--- config.mk ---
export PLATFORM = ihp-sg13g2
export DESIGN_NAME = out_fifo_array
export DESIGN_NICKNAME = d
export VERILOG_FILES = /design/src/rtl/out_fifo_pkg.sv /design/src/rtl/out_fifo_ctrl.sv /design/src/rtl/out_fifo_array.sv
export SDC_FILE = /design/constraint.sdc
export NUM_CORES = 1
export LEC_CHECK = 0
export CAP_MARGIN = 30
export CELL_PAD_IN_SITES_DETAIL_PLACEMENT = 1
export CELL_PAD_IN_SITES_GLOBAL_PLACEMENT = 1
export CORE_ASPECT_RATIO = 0.7
export CORE_MARGIN = 22
export CORE_UTILIZATION = 35
export CTS_CLUSTER_SIZE = 5
export DETAILED_ROUTE_END_ITERATION = 8
export DONT_BUFFER_PORTS = 1
export GPL_TIMING_DRIVEN = 0
export HOLD_SLACK_MARGIN = 0.02
export PLACE_DENSITY_LB_ADDON = 0.1
export SKIP_CTS_REPAIR_TIMING = 1
export SYNTH_ARGS = -nofsm -noshare
export SYNTH_HDL_FRONTEND = slang
export SYNTH_SLANG_ARGS = --single-unit
export TNS_END_PERCENT = 100
--- constraint.sdc ---
create_clock -name CLK -period 3 [get_ports CLK]
set_clock_uncertainty 0.1 [all_clocks]
set_input_delay 0.6 -clock CLK [delete_from_list [all_inputs] [get_ports CLK]]
set_output_delay 0.6 -clock CLK [all_outputs]
set_load 0.02 [all_outputs]
--- src/rtl/out_fifo_pkg.sv ---
// Shared width helpers and parameter legality checks for the multi-channel output FIFO.
package out_fifo_pkg;

    localparam int MAX_RATIO = 4;
    localparam int MIN_DEPTH = 4;
    localparam int MAX_DEPTH = 64;

    function automatic int sw_f(input int din_w, input int ratio);
        return din_w / ratio;
    endfunction

    function automatic int ptr_w_f(input int depth);
        return $clog2(depth);
    endfunction

    function automatic int lvl_w_f(input int depth);
        return $clog2(depth) + 1;
    endfunction

    // A single-slice configuration still needs a 1-bit counter to keep widths legal.
    function automatic int slc_w_f(input int ratio);
        return (ratio > 1) ? $clog2(ratio) : 1;
    endfunction

    function automatic bit cfg_ok_f(input int din_w, input int ratio, input int depth,
                                    input int ae_value, input int af_value);
        bit ok;
        ok = (ratio == 1 || ratio == 2 || ratio == MAX_RATIO);
        ok = ok && (din_w % ratio == 0);
        ok = ok && (depth >= MIN_DEPTH) && (depth <= MAX_DEPTH) && ((depth & (depth - 1)) == 0);
        ok = ok && (ae_value >= 1) && (ae_value <= depth * ratio - 1);
        ok = ok && (af_value >= 1) && (af_value <= depth - 1);
        return ok;
    endfunction

endpackage

--- src/rtl/out_fifo_ctrl.sv ---
// Shared pointer, slice counter, LEVEL and flag control for all FIFO channels.
// Optional OUT_FIFO_ERR_FLAGS_EN adds sticky overflow/underflow flags.
module out_fifo_ctrl
    import out_fifo_pkg::*;
#(
    parameter int DEPTH    = 8,
    parameter int RATIO    = 2,
    parameter int AE_VALUE = 1,
    parameter int AF_VALUE = 1,
    localparam int PW = ptr_w_f(DEPTH),
    localparam int LW = lvl_w_f(DEPTH),
    localparam int CW = slc_w_f(RATIO)
) (
    input  logic          clk,
    input  logic          resetn,
    input  logic          wren,
    input  logic          rden,
    output logic          we,
    output logic          re,
    output logic [PW-1:0] waddr,
    output logic [PW-1:0] raddr,
    output logic [CW-1:0] slc,
    output logic          empty,
    output logic          full,
    output logic          almostempty,
    output logic          almostfull,
    output logic [LW-1:0] level
`ifdef OUT_FIFO_ERR_FLAGS_EN
    ,
    output logic          overflow,
    output logic          underflow
`endif
);

    // Slices remaining can reach DEPTH*RATIO, up to two bits wider than LEVEL.
    localparam int RW = LW + 2;

    logic [PW-1:0] wr_ptr, rd_ptr;
    logic [CW-1:0] slc_r, slc_nxt;
    logic [LW-1:0] level_r, level_nxt, room_nxt;
    logic [RW-1:0] rem_nxt;
    logic          wr_acc, rd_acc, last_slc, free_ent;

    always_comb begin
        wr_acc    = wren & ~full;
        rd_acc    = rden & ~empty;
        last_slc  = (slc_r == CW'(RATIO - 1));
        free_ent  = rd_acc & last_slc;
        level_nxt = level_r + LW'(wr_acc) - LW'(free_ent);
        slc_nxt   = slc_r;
        if (rd_acc) begin
            slc_nxt = last_slc ? '0 : slc_r + CW'(1);
        end
        rem_nxt   = RW'(level_nxt) * RW'(RATIO) - RW'(slc_nxt);
        room_nxt  = LW'(DEPTH) - level_nxt;
    end

    always_ff @(posedge clk) begin
        if (!resetn) begin
            wr_ptr      <= '0;
            rd_ptr      <= '0;
            slc_r       <= '0;
            level_r     <= '0;
            empty       <= 1'b1;
            almostempty <= 1'b1;
            full        <= 1'b0;
            almostfull  <= 1'b0;
        end else begin
            if (wr_acc) wr_ptr <= wr_ptr + PW'(1);
            if (free_ent) rd_ptr <= rd_ptr + PW'(1);
            slc_r       <= slc_nxt;
            level_r     <= level_nxt;
            empty       <= (rem_nxt == '0);
            full        <= (level_nxt == LW'(DEPTH));
            almostempty <= (rem_nxt <= RW'(AE_VALUE));
            almostfull  <= (room_nxt <= LW'(AF_VALUE));
        end
    end

`ifdef OUT_FIFO_ERR_FLAGS_EN
    always_ff @(posedge clk) begin
        if (!resetn) begin
            overflow  <= 1'b0;
            underflow <= 1'b0;
        end else begin
            if (wren & full) overflow <= 1'b1;
            if (rden & empty) underflow <= 1'b1;
        end
    end
`endif

    assign we    = wr_acc;
    assign re    = rd_acc;
    assign waddr = wr_ptr;
    assign raddr = rd_ptr;
    assign slc   = slc_r;
    assign level = level_r;

endmodule

--- src/rtl/out_fifo_array.sv ---
// Parametrised multi-channel output FIFO: wide writes, LSB-first narrow slice reads.
// Optional OUT_FIFO_ERR_FLAGS_EN adds OVERFLOW/UNDERFLOW sticky outputs.
module out_fifo_array
    import out_fifo_pkg::*;
#(
    parameter int NUM_CH   = 10,
    parameter int DIN_W    = 8,
    parameter int RATIO    = 2,
    parameter int DEPTH    = 8,
    parameter int AE_VALUE = 1,
    parameter int AF_VALUE = 1,
    localparam int SW = sw_f(DIN_W, RATIO),
    localparam int LW = lvl_w_f(DEPTH)
) (
    input  logic                 CLK,
    input  logic                 RESETN,
    input  logic                 WREN,
    input  logic [NUM_CH*DIN_W-1:0] D,
    input  logic                 RDEN,
    output logic [NUM_CH*SW-1:0] Q,
    output logic                 EMPTY,
    output logic                 FULL,
    output logic                 ALMOSTEMPTY,
    output logic                 ALMOSTFULL,
    output logic [LW-1:0]        LEVEL
`ifdef OUT_FIFO_ERR_FLAGS_EN
    ,
    output logic                 OVERFLOW,
    output logic                 UNDERFLOW
`endif
);

    localparam int PW = ptr_w_f(DEPTH);
    localparam int CW = slc_w_f(RATIO);

    if (!cfg_ok_f(DIN_W, RATIO, DEPTH, AE_VALUE, AF_VALUE)) begin : g_cfg_err
        $error("out_fifo_array: illegal DIN_W/RATIO/DEPTH/AE_VALUE/AF_VALUE combination");
    end

    logic          we, re;
    logic [PW-1:0] waddr, raddr;
    logic [CW-1:0] slc;

    out_fifo_ctrl #(
        .DEPTH    (DEPTH),
        .RATIO    (RATIO),
        .AE_VALUE (AE_VALUE),
        .AF_VALUE (AF_VALUE)
    ) u_ctrl (
        .clk         (CLK),
        .resetn      (RESETN),
        .wren        (WREN),
        .rden        (RDEN),
        .we          (we),
        .re          (re),
        .waddr       (waddr),
        .raddr       (raddr),
        .slc         (slc),
        .empty       (EMPTY),
        .full        (FULL),
        .almostempty (ALMOSTEMPTY),
        .almostfull  (ALMOSTFULL),
        .level       (LEVEL)
`ifdef OUT_FIFO_ERR_FLAGS_EN
        ,
        .overflow    (OVERFLOW),
        .underflow   (UNDERFLOW)
`endif
    );

    for (genvar c = 0; c < NUM_CH; c++) begin : g_ch
        logic [DIN_W-1:0] mem [DEPTH];
        logic [DIN_W-1:0] rd_word;
        logic [SW-1:0]    q_p1;

        always_ff @(posedge CLK) begin
            if (we) mem[waddr] <= D[c*DIN_W +: DIN_W];
        end

        assign rd_word = mem[raddr];

        // Read stage: slice mux registered into the output lane.
        always_ff @(posedge CLK) begin
            if (!RESETN) begin
                q_p1 <= '0;
            end else if (re) begin
                q_p1 <= rd_word[int'(slc)*SW +: SW];
            end
        end

        assign Q[c*SW +: SW] = q_p1;
    end

endmodule

==> results.md, run 1 <==
| Quantity | Reported | Unit |
| --- | --- | --- |
| Port-buffer cells | 0 | - |
| Maximum net fanout on the critical path | 8 | - |
| Multi-input combinational cell area | 20500 | um2 |
| Total of max-cap violations | 0 | - |
| Remaining antenna violation count | 0 | - |
| Reg2Reg Setup Slack | 0.22 | ns |
| Tap cell instance count | 0 | - |
| Worst hold path endpoint | g_ch[5].mem[4][2] | - |
| Num Clock Sinks | 698 | - |
| Internal | 0.0268 | W |
| Via count of the first global-routing pass | 21000 | - |
| Hold Path Cell Cnt | 1 | - |
| Hold_ws | 0.213 | ns |
| Number of unique standard cell types used by synthesis | 31 | - |
| Final Wtd Congestion | 0.477 | - |
| Layout Area Growth over Synthesis | 26.0 | % |
| Pins over their fanout limit | 1 | - |
| Post-layout nets | 3081 | - |
| Post-synthesis instance area | 58200 | um2 |
| Antenna violations before repair | 3 | - |
| Share of the clock period used by the worst path | 92.6 | % |
| Max VDD drop | 7.15 | mV |
| FF+latch count, synth | 698 | - |
| Ratio of cells with drive above 1 in the final layout | 11.9 | % |
| Worst setup slack after placement | -0.277 | ns |
| Area taken by flip-flops and latches | 34200 | um2 |
| Wire length reported by the detailed router | 156 | mm |
| Switching power as a share of total power | 17.1 | % |
| Ranking of synthesized cells by instance count | sg13g2_dfrbpq_1, sg13g2_mux2_1, sg13g2_mux4_1 | - |
| Total half-perimeter wirelength after legalization and detailed placement | 119 | mm |
| Static leakage power | 6200 | nW |
| CTS H-Tree Depth | 5 | - |
| Worst slew margin relative to its limit | 67.5 | % |
| Initial Utilization | 35.1 | % |
| Net Sw Power | 0.00552 | W |
| Most numerous cell in the Yosys netlist | sg13g2_dfrbpq_1 | - |
| Clock network power share | 41.7 | % |
| Latest clock arrival within the worst-skew pair | 0.41 | ns |
| Min-Delay Path Class | reg2reg | - |
| Type of the worst setup path | reg2reg | - |
| Fillcell total | 9856 | - |
| Routed via count | 18400 | - |
| Top post-synthesis cells by area | sg13g2_dfrbpq_1, sg13g2_mux2_1, sg13g2_mux4_1, sg13g2_buf_8, sg13g2_a22oi_1 | - |
| Grt ovf | 0 | - |
| Number of cell instances on the worst register-to-register path | 11 | - |
| Pin count of the biggest net entering global routing | 17 | - |
| DIE AREA | 205000 | um2 |
| Number of failing hold endpoints at the final stage | 0 | - |
| Cell taking the most area after synthesis | sg13g2_dfrbpq_1 | - |
| Post-synthesis instance total | 1986 | - |
| Post-DR vias/cell | 6.11 | - |
| Synth top area share | 58.8 | % |
| Fraction of power consumed by sequential logic | 49.9 | % |
| Setup violation total in the final timing report | 0 | - |
| Measured slew at the worst slew-check pin | 0.814 | ns |
| Buffer cell driving the clock tree root | sg13g2_buf_16 | - |
| Violations in the final reports | fanout limit | - |
| Total iterations of the first detailed-routing run | 4 | - |
| Sort of element at the start of the critical path | flip-flop | - |
| Overall die height | 385 | um |
| Pwr/cell area | 441 | nW/um2 |
| Combinational power share | 8.4 | % |
| Average wire length per cell after detail routing | 51.8 | um |
| Share of the yosys chip area belonging to registers | 58.8 | % |
| Synth warn | 1 | - |
| Area of the placeable core | 166000 | um2 |
| Max Fclk | 360 | MHz |
| Outcome | finished with violations | - |
| Clock-pin slew on the worst setup and hold paths | 0.02 | ns |
| Final period demand of the worst path | 2.78 | ns |
| Unrepaired setup endpoints after global routing | false | - |
| Number of top-level pins | 132 | - |
| DIE WIDTH | 531 | um |
| Worst EP required | 3.18 | ns |
| CTS buffer count | 189 | - |
| Clock tree from TritonCTS | done | - |
| Slew Limit Fails | 0 | - |
| Wire length of the first global-routing pass | 211 | mm |
| Residual DRC count | 0 | - |
| Worst Setup Slack, final | 0.222 | ns |
| Global router's overall resource usage | 9.82 | % |
| CP Data Arrival Time | 2.96 | ns |
| Top flip-flop cell by instance count after synthesis | sg13g2_dfrbpq_1 | - |
| Endpoint kind of the worst setup timing path | flip-flop | - |
| Beginning of the worst hold path | g_ch[5].mem[4][2] | - |
| Total inserted antenna cells | 0 | - |
| Maximum clock path buffer count | 4 | - |
| Core Rows | 90 | - |
| Mean instance size in the synthesized netlist | 29.3 | um2 |
| Worst flop-to-flop path startpoint | u_ctrl.slc | - |
| Detailed router's first-iteration violation count | 719 | - |
| RR Endpoint | g_ch[8].q_p1[1] | - |
==> layout make-up <==
type	count	share of cell area [%]
timing repair buffer	123	1.29
sequential	698	46.6
tie	698	6.91
buffer	228	4.69
clock buffer	201	12.4
multi-input combinational	1054	28.0
clock inverter	1	0.00990
inverter	5	0.0421
==> cell usage in the layout, fill, tap and decap left out, types with 5 or more instances in the layout <==
cell	Yosys	layout
sg13g2_dfrbpq_1	698	698
sg13g2_nor3_1	5	5
sg13g2_buf_4	30	30
sg13g2_xor2_1	5	5
sg13g2_buf_1	87	204
sg13g2_and2_1	5	5
sg13g2_buf_2	41	44
sg13g2_mux2_1	685	685
sg13g2_nand3_1	17	17
sg13g2_nand2_1	43	43
sg13g2_nor2_1	20	20
sg13g2_mux4_1	159	159
sg13g2_tiehi	1	698
sg13g2_buf_16	16	217
sg13g2_a22oi_1	75	75
sg13g2_o21ai_1	6	6
sg13g2_buf_8	54	57
sg13g2_xnor2_1	8	8
==> cell families (layout without fill, tap and decap cells) <==
| group | Yosys count | in the layout | synth area share (%) |
|---|---|---|---|
| buf+inv | 233 | 558 | 5.96 |
| xor+xnor | 13 | 13 | 0.324 |
| mux | 844 | 844 | 31.8 |
| flops | 698 | 698 | 58.8 |
| other cells | 1 | 698 | 0.0125 |
| simple gates | 112 | 112 | 1.62 |
| compound gates | 85 | 85 | 1.55 |
==> power by group through the flow <==
stage	combinational [W]	sequential, W	clock [W]
floorplan	0.00219	0.0159	0
global placement	0.00258	0.0161	0
detailed placement	0.00269	0.0162	0
CTS	0.00273	0.0161	0.0136
global route	0.00295	0.0163	0.0140
finish	0.00272	0.0161	0.0135
==> registers in the layout, summed over array words and instances (netlist names), named ones only <==
| register | cells |
|---|---|
| u_ctrl.slc | 1 |
| g_ch.mem | 640 |
| u_ctrl.almostfull | 1 |
| u_ctrl.empty | 1 |
| u_ctrl.full | 1 |
| u_ctrl.level | 4 |
| u_ctrl.almostempty | 1 |
| u_ctrl.waddr | 3 |
| g_ch.q_p1 | 40 |
| u_ctrl.raddr | 3 |
==> critical path: stages, from the launching register on <==
cell             delay, ns
sg13g2_dfrbpq_1       0.18
sg13g2_buf_8          0.08
sg13g2_inv_2          0.07
sg13g2_buf_1          0.30
sg13g2_or2_1          0.21
sg13g2_nor2_1         0.07
sg13g2_buf_4          0.15
sg13g2_buf_1          0.38
sg13g2_buf_4          0.26
sg13g2_buf_1          0.44
sg13g2_a22oi_1        0.32
sg13g2_nand2_1        0.07
==> per-layer routing <==
metal / share of wire, % / routed length (um) / global-route usage (%)
Metal2: 46 / 71300 / 20.3
Metal3: 53 / 82100 / 18.8
Metal4: 1.3 / 2040 / 0.0691
Metal5: 0.26 / 410 / 0.0908
==> how the worst max path moves through the flow <==
stage	start	to	slack, ns
6_report	u_ctrl.slc	g_ch[8].q_p1[1]	0.22
4_1_cts	flip-flop	g_ch[2].q_p1[3]	-0.31
3_5_place_dp	flip-flop	g_ch[2].q_p1[3]	-0.28
2_1_floorplan	WREN	g_ch[0].mem[3][0]	1.37
3_3_place_gp	RESETN	g_ch[2].q_p1[3]	0.69
5_1_grt	flip-flop	g_ch[2].q_p1[3]	0.002
==> through the flow <==
stage               std cells  total power (W)  util [%]  TNS (ns)  cell area [um2]
finish                   3008           0.0324      44.2         0            73300
floorplan                2683           0.0181         -         0            63300
CTS                      3006           0.0324      44.2    -0.738            73300
detailed placement       2804           0.0189      38.7     -1.34            64200
global route             3008           0.0332      44.2         0            73300
global placement         2683           0.0187      38.2         0            63300
Note: power is estimated with default switching activity, not from simulation.
==> run 2, diff against run 1 <==
--- a/config.mk
+++ b/config.mk
@@ -20,5 +20,6 @@
 export SKIP_CTS_REPAIR_TIMING = 1
 export SYNTH_ARGS = -nofsm -noshare
 export SYNTH_HDL_FRONTEND = slang
+export SYNTH_HIERARCHICAL = 1
 export SYNTH_SLANG_ARGS = --single-unit
 export TNS_END_PERCENT = 100
==> run 2 against run 1 <==
  * Register-to-register slack is essentially flat
  * Synthesized cell count increased by 23%
  * The flow still finishes with violations (fanout limit)
  * Non-clock buffer count increased by 66
  * Sequential power shrank 2%
  * Routed wire length up 9.4%
  * Total power shrank 1.8%
  * First-iteration DRC count is 28% higher
  * Sequential share of layout area fell by 1.5 points
  * Synthesized area grew 3.6%
  * Worst hold slack got worse by 0.049 ns
==> results.md, run 2 <==
| Quantity | Reported | Unit |
| --- | --- | --- |
| Global router's overall resource usage | 10.3 | % |
| Post-layout nets | 3574 | - |
| Worst slew margin relative to its limit | 70.9 | % |
| CTS buffer count | 188 | - |
| Number of unique standard cell types used by synthesis | 36 | - |
| FF+latch count, synth | 695 | - |
| DIE WIDTH | 540 | um |
| Share of the yosys chip area belonging to registers | 56.5 | % |
| Total half-perimeter wirelength after legalization and detailed placement | 132 | mm |
| Share of the synthesized netlist area taken by xor and xnor gates | 0.313 | % |
| Number of failing hold endpoints at the final stage | 0 | - |
| Pin count of the biggest net entering global routing | 17 | - |
| Final Wtd Congestion | 0.485 | - |
| Worst EP required | 3.18 | ns |
| Total inserted antenna cells | 0 | - |
| CTS H-Tree Depth | 5 | - |
| Total iterations of the first detailed-routing run | 4 | - |
| Post-synthesis instance total | 2446 | - |
| Crit path cell chain | buf_16 -> buf_16 -> buf_1 -> buf_16 -> buf_1 -> mux4_1 -> mux2_1 -> nand2_2 -> nand3_1 | - |
| Area of the placeable core | 171000 | um2 |
| Synth warn | 4 | - |
| Post-route total power | 0.0318 | W |
| Final period demand of the worst path | 2.78 | ns |
| Post-DR vias/cell | 6.10 | - |
| Routed via count | 21300 | - |
| Critical Path Sink | g_ch[4].q_p1[3] | - |
| Ranking of synthesized cells by instance count | sg13g2_dfrbpq_1, sg13g2_mux2_1, sg13g2_nand2b_1 | - |
| Clock-pin slew on the worst setup and hold paths | 0.02 | ns |
| Endpoint kind of the worst setup timing path | flip-flop | - |
| Cell taking the most area after synthesis | sg13g2_dfrbpq_1 | - |
| Top flip-flop cell by instance count after synthesis | sg13g2_dfrbpq_1 | - |
| Latest clock arrival within the worst-skew pair | 0.42 | ns |
| Setup TNS | 0 | ns |
| Post-synthesis simple-gate area fraction | 6.98 | % |
| Antenna violations before repair | 0 | - |
| Most frequent cells in the layout | sg13g2_dfrbpq_1, sg13g2_tiehi, sg13g2_mux2_1 | - |
| Most numerous cell in the Yosys netlist | sg13g2_dfrbpq_1 | - |
| Residual DRC count | 0 | - |
| Share of the synthesized area in compound gates (AO/OA/AOI/OAI) | 4.46 | % |
| Tap cell instance count | 0 | - |
| RR Endpoint | g_ch[4].q_p1[3] | - |
| Number of flip-flops under the largest register name | 640 | - |
| Ratio of cells with drive above 1 in the final layout | 11.9 | % |
| DIE AREA | 211000 | um2 |
| Grt ovf | 0 | - |
| Average wire length per cell after detail routing | 48.7 | um |
| Clock tree from TritonCTS | done | - |
| Initial Utilization | 35.3 | % |
| Pwr/cell area | 421 | nW/um2 |
| Number of top-level pins | 132 | - |
| Number of cell instances on the worst register-to-register path | 9 | - |
| Wire length of the first global-routing pass | 233 | mm |
| Buffer cell driving the clock tree root | sg13g2_buf_16 | - |
| Mean instance size in the synthesized netlist | 24.6 | um2 |
| Reg with most FFs | g_ch.mem | - |
| Overall die height | 391 | um |
| Worst stage delay on the critical path | 0.56 | ns |
| Outcome | finished with violations | - |
| Num Clock Sinks | 695 | - |
| Cell with the most instances on the worst path | sg13g2_buf_16 | - |
| Violations in the final reports | fanout limit | - |
| Setup violation total in the final timing report | 0 | - |
| Placed cell count | 3300 | - |
| Largest family of logic cells by synthesized area | multiplexers | - |
| Via count of the first global-routing pass | 23600 | - |
| Type of the worst setup path | reg2reg | - |
| Total of max-cap violations | 0 | - |
| Cell with the largest stage delay on the worst path | sg13g2_buf_1 | - |
| Maximum clock path buffer count | 4 | - |
| Max Fclk | 360 | MHz |
| Fraction of synthesized area in multiplexers | 24.1 | % |
| Static leakage power | 6320 | nW |
| Slew Limit Fails | 0 | - |
| Port-buffer cells | 0 | - |
| CP startpoint | u_ctrl/raddr[0] | - |
| Share of the clock period used by the worst path | 92.5 | % |
| Sort of element at the start of the critical path | flip-flop | - |
| Layout Area Growth over Synthesis | 25.3 | % |
| Reg2Reg Setup Slack | 0.22 | ns |
| Unrepaired setup endpoints after global routing | false | - |
| Maximum net fanout on the critical path | 8 | - |
| Top post-synthesis cells by area | sg13g2_dfrbpq_1, sg13g2_mux2_1, sg13g2_buf_8, sg13g2_mux4_1, sg13g2_nand2b_1 | - |
| Number of non-filler instances in the completed layout | 3499 | - |
| Core Rows | 91 | - |
| Pins over their fanout limit | 1 | - |
| Min-Delay Path Class | in2reg | - |
| Remaining antenna violation count | 0 | - |
| Synth top area share | 56.5 | % |
| Fillcell total | 10500 | - |
| Measured slew at the worst slew-check pin | 0.729 | ns |
| Max VDD drop | 7.40 | mV |
| Worst flop-to-flop path startpoint | u_ctrl/raddr[0] | - |
| Wire length reported by the detailed router | 170 | mm |
| Detailed router's first-iteration violation count | 920 | - |
| CP Data Arrival Time | 2.96 | ns |
| Post-synthesis instance area | 60300 | um2 |
run 2: changes by cell type after synthesis, sizes merged, moves of 28 or more:
cell    delta
nand2b   +203
o21ai    +176
mux4      -98
nand3     +86
nand2     +51
buf       +28
run 2: critical path: cells and delay by family, from the launching register on:
| family | cells | cell delay [ns] |
|---|---|---|
| DFF | 1 | 0.31 |
| buffers and inverters | 5 | 1.43 |
| and+or+nand+nor | 2 | 0.15 |
| muxes | 2 | 0.63 |
run 2: kinds of logic (layout without fill, tap and decap cells):
| logic type | after synthesis | count (layout) |
|---|---|---|
| AO/OA/AOI/OAI | 277 | 277 |
| XOR/XNOR | 13 | 13 |
| buffers and inverters | 261 | 621 |
| flip-flops | 695 | 695 |
| multiplexers | 733 | 733 |
| other | 2 | 695 |
| AND/OR/NAND/NOR | 465 | 465 |
run 2: worst min-delay path by stage:
| stage | start | to | depth (start not counted) |
|---|---|---|---|
| 6_report | RESETN | u_ctrl/empty | 1 |
| 5_1_grt | RESETN | u_ctrl/level[3] | 1 |
| 4_1_cts | RESETN | u_ctrl/level[3] | 1 |
| 3_5_place_dp | g_ch[5].mem[5][7] | g_ch[5].mem[5][7] | 1 |
| 3_3_place_gp | g_ch[9].mem[6][5] | g_ch[9].mem[6][5] | 1 |
| 2_1_floorplan | g_ch[0].mem[4][1] | g_ch[0].mem[4][1] | 1 |
run 2: power by group:
| part | total (W) | switching (W) | internal, W |
|---|---|---|---|
| registers | 0.0157 | 0.000716 | 0.0150 |
| clock network | 0.0134 | 0.00379 | 0.00962 |
| logic | 0.00264 | 0.00106 | 0.00158 |
| total | 0.0318 | 0.00557 | 0.0262 |
run 2: cell type report:
type / instances / area (um2) / share of cell area [%]
tie: 695 / 5040 / 6.68
timing repair buffer: 161 / 1170 / 1.55
clock buffer: 199 / 9030 / 12.0
inverter: 5 / 34.5 / 0.0457
multi-input combinational: 1488 / 21600 / 28.6
buffer: 256 / 4580 / 6.06
sequential: 695 / 34000 / 45.1
run 2: metal layers:
layer	part of all wire, %	vias to the layer above	GRT usage (%)	wire (um)
Metal4	0.94	2	0.118	1600
Metal1	-	10800	-	-
Metal3	51	206	19.0	86100
Metal5	0.012	-	0	20
Metal2	49	10400	22.5	82700
run 2: per-stage QoR:
step	util, %	instance area [um2]	setup WS (ns)	hold WS, ns
5_1_grt	44.3	75500	0.0969	0.0411
2_1_floorplan	-	65300	1.44	0.197
3_3_place_gp	38.3	65300	0.882	0.206
6_report	44.3	75500	0.224	0.165
3_5_place_dp	39.0	66500	0.168	0.207
4_1_cts	44.3	75500	0.197	0.0330
